**src/rtl/rcservo_capture_if.sv**
```systemverilog
// Secondary register bus: address, strobes and write data from the primary block,
// read data returned to the top-level mux.
interface rcservo_capture_if;
  logic [4:0]  Addr;
  logic [15:0] DataWr;
  logic [15:0] DataRd;
  logic        En;
  logic        Rd;
  logic        Wr;

  modport master (
    output Addr,
    output DataWr,
    output En,
    output Rd,
    output Wr,
    input  DataRd
  );

  modport slave (
    input  Addr,
    input  DataWr,
    input  En,
    input  Rd,
    input  Wr,
    output DataRd
  );
endinterface

```
**src/rtl/rcservo_capture.sv**
```systemverilog
// Multi-channel RC pulse-width decoder: measures each channel's high time in prescaled ticks,
// validates it against MIN_W..MAX_W and reports new-sample and signal-loss flags.
module rcservo_capture #(
  parameter int unsigned N          = 8,
  parameter int unsigned DIV        = 16,
  parameter int unsigned MIN_W      = 500,
  parameter int unsigned MAX_W      = 2500,
  parameter int unsigned LOST_TICKS = 50000
) (
  input  logic             Clk,
  input  logic             ResetN,
  input  logic [N-1:0]     P,
  rcservo_capture_if.slave bus
);

  localparam int unsigned DivW     = (DIV > 1) ? $clog2(DIV) : 1;
  localparam logic [4:0]  AddrNew  = 5'd16;
  localparam logic [4:0]  AddrLost = 5'd17;
  localparam logic [4:0]  AddrCtrl = 5'd24;
  localparam logic [15:0] SatCnt   = 16'hFFFF;
  localparam logic [15:0] MinCnt   = 16'(MIN_W);
  localparam logic [15:0] MaxCnt   = 16'(MAX_W);
  localparam logic [15:0] LostCnt  = 16'(LOST_TICKS);

  // Prescaler
  logic [DivW-1:0] div_q;
  logic            tick;

  assign tick = (div_q == DivW'(DIV - 1));

  // Input synchronizers and edge detection
  logic [N-1:0] sync1_q, sync2_q, prev_q;
  logic [N-1:0] rise, fall;

  assign rise = sync2_q & ~prev_q;
  assign fall = ~sync2_q & prev_q;

  // Control and per-channel state
  logic         enable_q, enable_d;
  logic [N-1:0] armed_q, armed_d;
  logic [N-1:0] new_q, new_d;
  logic [N-1:0] lost_q, lost_d;
  logic [15:0]  high_q [N];
  logic [15:0]  high_d [N];
  logic [15:0]  idle_q [N];
  logic [15:0]  idle_d [N];
  logic [15:0]  width_q [N];
  logic [15:0]  width_d [N];
  logic [N-1:0] capture;
  logic [N-1:0] lost_hit;
  logic [N-1:0] clear_new;

  logic wr_ctrl, wr_new;
  logic unused_datawr;

  assign wr_ctrl       = bus.En & bus.Wr & (bus.Addr == AddrCtrl);
  assign wr_new        = bus.En & bus.Wr & (bus.Addr == AddrNew);
  assign enable_d      = wr_ctrl ? bus.DataWr[0] : enable_q;
  assign unused_datawr = ^bus.DataWr;

  always_comb begin
    clear_new = '0;
    for (int unsigned ch = 0; ch < N; ch++) begin
      clear_new[ch] = (bus.En & bus.Rd & (bus.Addr == 5'(ch))) | (wr_new & bus.DataWr[ch]);
    end
  end

  always_comb begin
    armed_d  = armed_q;
    new_d    = new_q;
    lost_d   = lost_q;
    capture  = '0;
    lost_hit = '0;
    for (int unsigned ch = 0; ch < N; ch++) begin
      high_d[ch]  = high_q[ch];
      idle_d[ch]  = idle_q[ch];
      width_d[ch] = width_q[ch];

      if (!enable_q) begin
        high_d[ch]  = '0;
        idle_d[ch]  = '0;
        armed_d[ch] = 1'b0;
      end else begin
        // A pulse is only measured once its rising edge has been seen while enabled.
        if (rise[ch]) begin
          armed_d[ch] = 1'b1;
          high_d[ch]  = {15'd0, tick};
        end else if (armed_q[ch] && sync2_q[ch] && tick && (high_q[ch] != SatCnt)) begin
          high_d[ch] = high_q[ch] + 16'd1;
        end

        if (fall[ch]) begin
          armed_d[ch] = 1'b0;
          capture[ch] = armed_q[ch] && (high_q[ch] >= MinCnt) && (high_q[ch] <= MaxCnt);
        end

        if (capture[ch]) begin
          idle_d[ch] = '0;
        end else if (tick && (idle_q[ch] != LostCnt)) begin
          idle_d[ch]   = idle_q[ch] + 16'd1;
          lost_hit[ch] = (idle_q[ch] == (LostCnt - 16'd1));
        end
      end

      // Capture takes priority over any same-cycle read or write-1-to-clear.
      if (capture[ch]) begin
        width_d[ch] = high_q[ch];
        new_d[ch]   = 1'b1;
        lost_d[ch]  = 1'b0;
      end else if (lost_hit[ch]) begin
        width_d[ch] = '0;
        new_d[ch]   = 1'b0;
        lost_d[ch]  = 1'b1;
      end else if (clear_new[ch]) begin
        new_d[ch] = 1'b0;
      end
    end
  end

  always_ff @(posedge Clk or negedge ResetN) begin
    if (!ResetN) begin
      div_q    <= '0;
      sync1_q  <= '0;
      sync2_q  <= '0;
      prev_q   <= '0;
      enable_q <= 1'b1;
      armed_q  <= '0;
      new_q    <= '0;
      lost_q   <= '1;
      for (int unsigned ch = 0; ch < N; ch++) begin
        high_q[ch]  <= '0;
        idle_q[ch]  <= '0;
        width_q[ch] <= '0;
      end
    end else begin
      div_q    <= tick ? '0 : div_q + DivW'(1);
      sync1_q  <= P;
      sync2_q  <= sync1_q;
      prev_q   <= sync2_q;
      enable_q <= enable_d;
      armed_q  <= armed_d;
      new_q    <= new_d;
      lost_q   <= lost_d;
      for (int unsigned ch = 0; ch < N; ch++) begin
        high_q[ch]  <= high_d[ch];
        idle_q[ch]  <= idle_d[ch];
        width_q[ch] <= width_d[ch];
      end
    end
  end

  always_comb begin
    bus.DataRd = '0;
    case (bus.Addr)
      AddrNew:  bus.DataRd = 16'(new_q);
      AddrLost: bus.DataRd = 16'(lost_q);
      AddrCtrl: bus.DataRd = {15'd0, enable_q};
      default: begin
        for (int unsigned ch = 0; ch < N; ch++) begin
          if (bus.Addr == 5'(ch)) bus.DataRd = width_q[ch];
        end
      end
    endcase
  end

endmodule

```
**src/flat_wrapper.sv**
```systemverilog
// flat-port wrapper written by rule: the top's interface ports become plain ports
module rcservo_capture_flat 
#(
  parameter int unsigned N          = 8,
  parameter int unsigned DIV        = 16,
  parameter int unsigned MIN_W      = 500,
  parameter int unsigned MAX_W      = 2500,
  parameter int unsigned LOST_TICKS = 50000
)
  (Clk, ResetN, P, bus_Addr, bus_DataWr, bus_En, bus_Rd, bus_Wr, bus_DataRd);
  rcservo_capture_if bus_i ();
  input  logic Clk;
  input  logic ResetN;
  input  logic [N-1:0] P;
  input wire logic [$bits(bus_i.Addr)-1:0] bus_Addr;
  input wire logic [$bits(bus_i.DataWr)-1:0] bus_DataWr;
  input wire logic [$bits(bus_i.En)-1:0] bus_En;
  input wire logic [$bits(bus_i.Rd)-1:0] bus_Rd;
  input wire logic [$bits(bus_i.Wr)-1:0] bus_Wr;
  output wire logic [$bits(bus_i.DataRd)-1:0] bus_DataRd;
  assign bus_i.Addr = bus_Addr;
  assign bus_i.DataWr = bus_DataWr;
  assign bus_i.En = bus_En;
  assign bus_i.Rd = bus_Rd;
  assign bus_i.Wr = bus_Wr;
  assign bus_DataRd = bus_i.DataRd;
  rcservo_capture #(.N(N), .DIV(DIV), .MIN_W(MIN_W), .MAX_W(MAX_W), .LOST_TICKS(LOST_TICKS)) u_core (.Clk(Clk), .ResetN(ResetN), .P(P), .bus(bus_i));
endmodule
```
**config.mk**
```make
export PLATFORM = asap7
export DESIGN_NAME = rcservo_capture_flat
export DESIGN_NICKNAME = d
export VERILOG_FILES = /design/src/rtl/rcservo_capture_if.sv /design/src/rtl/rcservo_capture.sv /design/src/flat_wrapper.sv
export SDC_FILE = /design/constraint.sdc
export NUM_CORES = 1
export LEC_CHECK = 0
export BUFFER_PORTS_ARGS = -buffer_cell BUFx2_ASAP7_75t_R
export CORE_MARGIN = 1
export CORE_UTILIZATION = 63
export CORNER = TC
export CTS_CLUSTER_DIAMETER = 20
export CTS_CLUSTER_SIZE = 14
export DETAILED_ROUTE_END_ITERATION = 6
export HOLD_SLACK_MARGIN = 2.0
export PLACE_DENSITY = 0.82
export SYNTH_ARGS = -nofsm -noshare
export SYNTH_HDL_FRONTEND = slang
export SYNTH_SLANG_ARGS = --single-unit
export TNS_END_PERCENT = 10
```
**constraint.sdc**
```tcl
# times in ps, capacitances in fF
create_clock -name Clk -period 460 [get_ports Clk]
set_clock_uncertainty 5 [all_clocks]
set_input_delay 92 -clock Clk [delete_from_list [all_inputs] [get_ports Clk]]
set_output_delay 92 -clock Clk [all_outputs]
set_load 2 [all_outputs]
```
==> run_results.csv, run 1 <==
group,metric,value,unit
run_status,run_status,"completed",
clock_network,cts_sinks,405,
clock_network,insertion_delay,92,ps
worst_setup_path,end_kind,"register",
placed_design,io_buffers,37,
clock_network,clock_path_buffers,3,
grt,grt_overflow,0,
clock_network,clkTransAtPathRegs,14,ps
yosys,syn_area_per_cell,0.1575,um^2
pwr,p_leak,0.2361,uW
clock_network,ctsHoldBuffers,9,
pwr,p_comb_frac,0.097,
routing,vias_per_cell,7.996,
yosys,yosysUniqueCellTypes,36,
clock_network,cts_buffers,34,
sta,rsz0062_at_grt,"no",
final_layout,n_antenna_cell,0,
worst_setup_path,cp_max_fo,35,
clock_network,cts.repair_timing.setup_buffer_count,0,
worst_setup_path,worst_setup_path_start_kind,"register",
final_layout,area_growth,11.29,%
placed_design,placed_area,325.6,um^2
pwr,pwr-share-seq,0.391,
yosys,synthCells,1925,
die,die-area,573.1,um^2
final_layout,drive_gt1_frac,0.1929,
die,start_util,0.6420,
sta,fmax,2.343,GHz
routing,antenna_left,0,
yosys,yosysWarnings,1,
pwr,p_sw_frac,0.3008,
placed_design,gp_congestion,0.6103,
grt,grt_max_degree,100,
sta,drv_slew,0,
sta,finalSetupViolations,0,
die,io_pins,50,
sta,finalCritPeriodShare,0.9278,
sta,tightest_slew,246.5,ps
pwr,worst_ir_drop_vdd,5.379,mV
worst_setup_path,arrival,489,ps
pwr,power_switching,519.7,uW
routing,vias,20180,
yosys,syn-cell-area,303.3,um^2
die,core_area,472.4,um^2
routing,drc_errors,0,
pwr,pwr-share-clk,0.512,
routing,wl,5711,um
final_layout,nNetsFinal,2396,
sta,hold_viol,0,
yosys,ys_ff_latch,405,
sta,relSlewSlack,0.2296,
die,die_y,23.94,um
routing,drt_iter0_drc,733,
grt,grt_pass1_vias,18060,
clock_network,cts_resized,0,
placed_design,hpwl,4075,um
pwr,powerDensity,5118,nW/um^2
sta,tns,0,ps
die,fp-row-count,80,
pwr,cell_internal_pwr,1208,uW
final_layout,final_area,337.5,um^2
worst_setup_path,path_class,"register to register",
run,max_cap_viol_count,0,
die,die_x,23.94,um
routing,wire_per_inst,2.263,um
grt,grt_pass1_wl,9127,um
worst_setup_path,worstPathRequired,523,ps
yosys,seq_area_frac_synth,0.5063,
grt,grt_usage,0.1177,
clock_network,cts_tree,"built",
clock_network,cts_root_buf,"BUFx8",
sta,min_period,426.8,ps
hold_path,hp-class,"input port to register",
clock_network,htreeDepth,2,
routing,drt-pass1-iter-count,4,
==> stage by stage <==
| step | utilization | hold slack [ps] | total power, uW | worst slack [ps] | std cells |
|---|---|---|---|---|---|
| floorplan | - | 41.63 | 812.5 | 68.40 | 2332 |
| global placement | 0.6894 | 41.94 | 849.6 | 36.13 | 2477 |
| detailed placement | 0.6894 | 42.38 | 852.1 | 36.66 | 2477 |
| CTS | 0.7145 | 11.84 | 1731 | 36.14 | 2524 |
| global route | 0.7145 | 9.064 | 1777 | 25.45 | 2524 |
| finish | 0.7145 | 13.97 | 1728 | 33.22 | 2524 |
==> power by group through the flow <==
stage | registers [uW] | logic, uW | clock network, uW
final | 676 | 168 | 884
after global routing | 677 | 179 | 922
after CTS | 675 | 167 | 889
after detailed placement | 687 | 165 | 0
after global placement | 687 | 163 | 0
after floorplan | 679 | 134 | 0
==> routing by layer <==
layer / vias up / track usage / wire, um
M6: 0 / 0 / 0
M7: - / 0 / 0
M3: 1357 / 0.2510 / 3034
M1: 7280 / - / -
M4: 126 / 0.01756 / 583
M2: 11420 / 0.2835 / 1941
M5: 0 / 0.02569 / 151
==> synthesized netlist by cell type, drive strengths merged <==
cell,n,share of area
DFFASRHQN,405,0.51
AND3,171,0.049
NAND2,149,0.043
OR3,139,0.040
OAI22,127,0.061
INV,126,0.018
AND2,101,0.029
OR2,93,0.027
BUF,89,0.022
OR4,68,0.023
OAI21,62,0.024
NOR2,51,0.015
AO21,46,0.013
OR5,45,0.017
XOR2,40,0.021
XNOR2,34,0.018
AND4,31,0.010
OA211,25,0.0096
OA21,25,0.0084
AOI21,22,0.0085
AND5,18,0.0069
NOR3,18,0.0095
AO221,8,0.0038
MAJ,7,0.0030
OA222,6,0.0035
NAND3,5,0.0026
AO22,4,0.0017
AO211,3,0.0023
AOI22,2,0.00096
AOI211,1,0.00058
OA22,1,0.00048
OA31,1,0.00072
TIEHI,1,0.00014
TIELO,1,0.00014
==> placed cells by master (no fill, tap or decap), types with 51 or more instances in the layout <==
master,instances
AND3x1,171
DFFASRHQNx1,405
INVx1,126
NAND2x1,149
OR3x1,139
OAI22x1,127
OAI21x1,62
OR2x2,93
AND2x2,101
TIEHIx1,405
NOR2x1,51
OR4x1,68
==> cell families (layout without fill, tap and decap cells) <==
family,Yosys count,in the layout,synth area share
AO/OA/AOI/OAI,333,333,0.1387
AND/OR/NAND/NOR,889,889,0.2728
adder cells (fa/ha/maj),7,7,0.003029
buffers and inverters,215,247,0.03971
XOR/XNOR,74,74,0.03918
flip-flops,405,405,0.5063
other,2,409,0.0002885
==> state kept, by name, summed over array words and instances, names as in the netlist <==
name and count:
u_core.idle_q 128, u_core.lost_q 8, u_core.div_q 4, u_core.width_q 96, u_core.prev_q 8, u_core.new_q 8, u_core.sync2_q 8, u_core.high_q 128
u_core.enable_q 1, u_core.armed_q 8, u_core.sync1_q 8
==> worst paths after layout <==
check | startpoint | to | slack (ps) | depth (start not counted)
worst max-delay path | u_core.div_q[0] | u_core.idle_q[127] | 33 | 7
worst min-delay path | P[0] | u_core.sync1_q[0] | 14 | 2
worst max register to register | u_core.div_q[0] | u_core.idle_q[127] | 33 | 7
worst min register to register | u_core.sync1_q[3] | u_core.sync2_q[3] | 40 | 1
max in group asynchronous | ResetN | u_core.prev_q[0] | 272 | 3
min in group asynchronous | ResetN | u_core.sync1_q[5] | 17 | 2
==> critical path, cell delays in order (launching register included) <==
cell and delay, ps:
DFFASRHQNx1 76, OR4x1 53, BUFx6f 33, OR5x1 77, OR3x1 47, OR3x1 38
XOR2x2 36, AND2x2 19
==> final cells by class <==
class | count | area (um^2)
Tie cell | 409 | 17.89
Sequential cell | 405 | 153.5
Fill cell | 2266 | 134.9
Inverter | 126 | 5.511
Timing Repair Buffer | 83 | 7.100
Tap cell | 160 | 4.666
Multi-Input combinational cell | 1303 | 137.6
Clock buffer | 38 | 11.21
Power figures use the tool's default switching activity.
==> run 2: changes to the inputs <==
- CORE_ASPECT_RATIO: not set -> 1.2
- RECOVER_POWER: not set -> 50
==> run_results.csv, run 2 (synthesis gave the netlist of run 1 again) <==
group,metric,value,unit
worst_setup_path,crit_top_cell,"BUFx2",
sta,finalCritPeriodShare,0.9957,
clock_network,htreeDepth,2,
final_layout,final_area,337.0,um^2
routing,wire_per_inst,2.251,um
worst_setup_path,worstPathRequired,564,ps
worst_setup_path,path_class,"input port to asynchronous set/reset pin",
pwr,worst_ir_drop_vdd,3.519,mV
grt,grt_usage,0.1195,
grt,grt_pass1_vias,18010,
sta,hold_viol,0,
run_status,violations,"capacitance limit, slew limit",
worst_setup_path,worst_setup_path_start_kind,"input port",
routing,drt-pass1-iter-count,4,
placed_design,placed_area,325.8,um^2
worst_setup_path,slowest_delay,169,ps
clock_network,insertion_delay,92,ps
clock_network,cts_sinks,405,
die,die_x,22.03,um
worst_setup_path,crit_chain,"BUFx2, BUFx2",
pwr,p_leak,0.2340,uW
clock_network,cts.repair_timing.setup_buffer_count,0,
routing,antenna_left,0,
die,io_pins,50,
routing,m3_length,3067,um
placed_design,place_ws,29.68,ps
final_layout,area_growth,11.12,%
routing,vias,20110,
clock_network,cts_root_buf,"BUFx8",
sta,drv_slew,114,
worst_setup_path,arrival,562,ps
final_layout,drive_gt1_frac,0.1908,
die,die-area,573.5,um^2
sta,tightest_slew,707.0,ps
worst_setup_path,slowest_stage,"BUFx2",
hold_path,hp-start,"P[4]",
routing,top_layer,"M5",
clock_network,ctsHoldBuffers,8,
hold_path,holdPathStages,2,
worst_setup_path,path_delay_family,"buffers and inverters",
sta,tns,0,ps
worst_setup_path,r2r_end,"u_core.idle_q[63]",
run,max_cap_viol_count,1,
worst_setup_path,critPathBufInv,2,
worst_setup_path,cp_max_fo,113,
final_layout,reg_top3,"u_core.high_q x128, u_core.idle_q x128, u_core.width_q x96",
die,die_y,26.03,um
routing,vias_per_cell,7.935,
worst_setup_path,reg2reg_from,"u_core.div_q[0]",
die,start_util,0.6388,
sta,rsz0062_at_grt,"no",
clock_network,cts_resized,0,
clock_network,clkTransAtPathRegs,14,ps
die,core_area,474.7,um^2
grt,grt_pass1_wl,9088,um
placed_design,place_inst,2488,
pwr,powerDensity,5111,nW/um^2
routing,drt_iter0_drc,711,
routing,wl,5704,um
sta,fmax,2.183,GHz
die,fp-row-count,88,
final_layout,instances_no_fill,2534,
sta,fin_ws,1.958,ps
clock_network,cts_buffers,34,
placed_design,io_buffers,37,
sta,finalSetupViolations,0,
sta,min_period,458.0,ps
routing,wl_m4,603,um
worst_setup_path,ff2ff_path_depth,7,
clock_network,clock_path_buffers,3,
final_layout,mostFrequentLayoutCells,"405 x DFFASRHQNx1, 405 x TIEHIx1, 171 x AND3x1",
final_layout,nNetsFinal,2390,
final_layout,n_antenna_cell,0,
grt,grt_overflow,0,
routing,drc_errors,0,
worst_setup_path,end_kind,"asynchronous set/reset pin",
placed_design,gp_congestion,0.6004,
hold_path,min_to,"u_core.sync1_q[4]",
sta,relSlewSlack,-1.209,
hold_path,hp-class,"input port to register",
worst_setup_path,ff2ff_setup_slack,31,ps
clock_network,cts_tree,"built",
run_status,run_status,"finished, violations left",
routing,drt-m2-wl,1900,um
grt,grt_max_degree,114,
placed_design,hpwl,4095,um
-- run 2: how the worst max path moves through the flow --
stage / end / cells past startpoint / slack (ps) / start
final: u_core.div_q[3] / 2 / 2 / ResetN
after CTS: bus_DataRd[6] / 8 / 29 / bus_Addr[3]
after detailed placement: bus_DataRd[3] / 8 / 30 / bus_Addr[3]
after global routing: bus_DataRd[6] / 8 / 20 / bus_Addr[3]
after global placement: bus_DataRd[6] / 8 / 30 / bus_Addr[3]
after floorplan: bus_DataRd[0] / 8 / 68 / bus_Addr[0]
-- run 2: per-layer routing --
metal	vias up	GRT usage
M6	0	0
M5	0	0.02177
M3	1293	0.2561
M2	11450	0.2866
M4	98	0.02074
M7	-	0
M1	7268	-
-- run 2: worst register-to-register path, stage by stage, from the launching register on --
cell	delay [ps]
DFFASRHQNx1	77
OR4x1	51
BUFx3	38
OR5x1	75
OR5x1	73
OR4x1	52
XNOR2x1	15
AND2x2	21
-- run 2: area by class of cell --
cell class / instances / area (um^2)
clock buffer: 38 / 11.21
multi-input combinational: 1303 / 137.6
tie: 409 / 17.89
timing repair buffer: 77 / 6.094
inverter: 126 / 5.511
sequential: 405 / 153.5
fill: 2309 / 137.8
tap: 176 / 5.132
-- run 2: per-stage QoR --
stage               power, uW  hold slack, ps    util
floorplan               812.5           41.63       -
global placement        850.7           42.66  0.6863
detailed placement      853.6           42.29  0.6863
CTS                      1728           10.08  0.7111
global route             1772           10.33  0.7098
finish                   1722           14.28  0.7098
-- run 2: power breakdown --
group | internal, uW | total (uW) | leakage, uW | switching [uW]
registers | 642 | 675 | 0.0589 | 33.6
logic | 52.2 | 167 | 0.157 | 115
clock network | 513 | 880 | 0.0176 | 367
total | 1210 | 1720 | 0.234 | 516
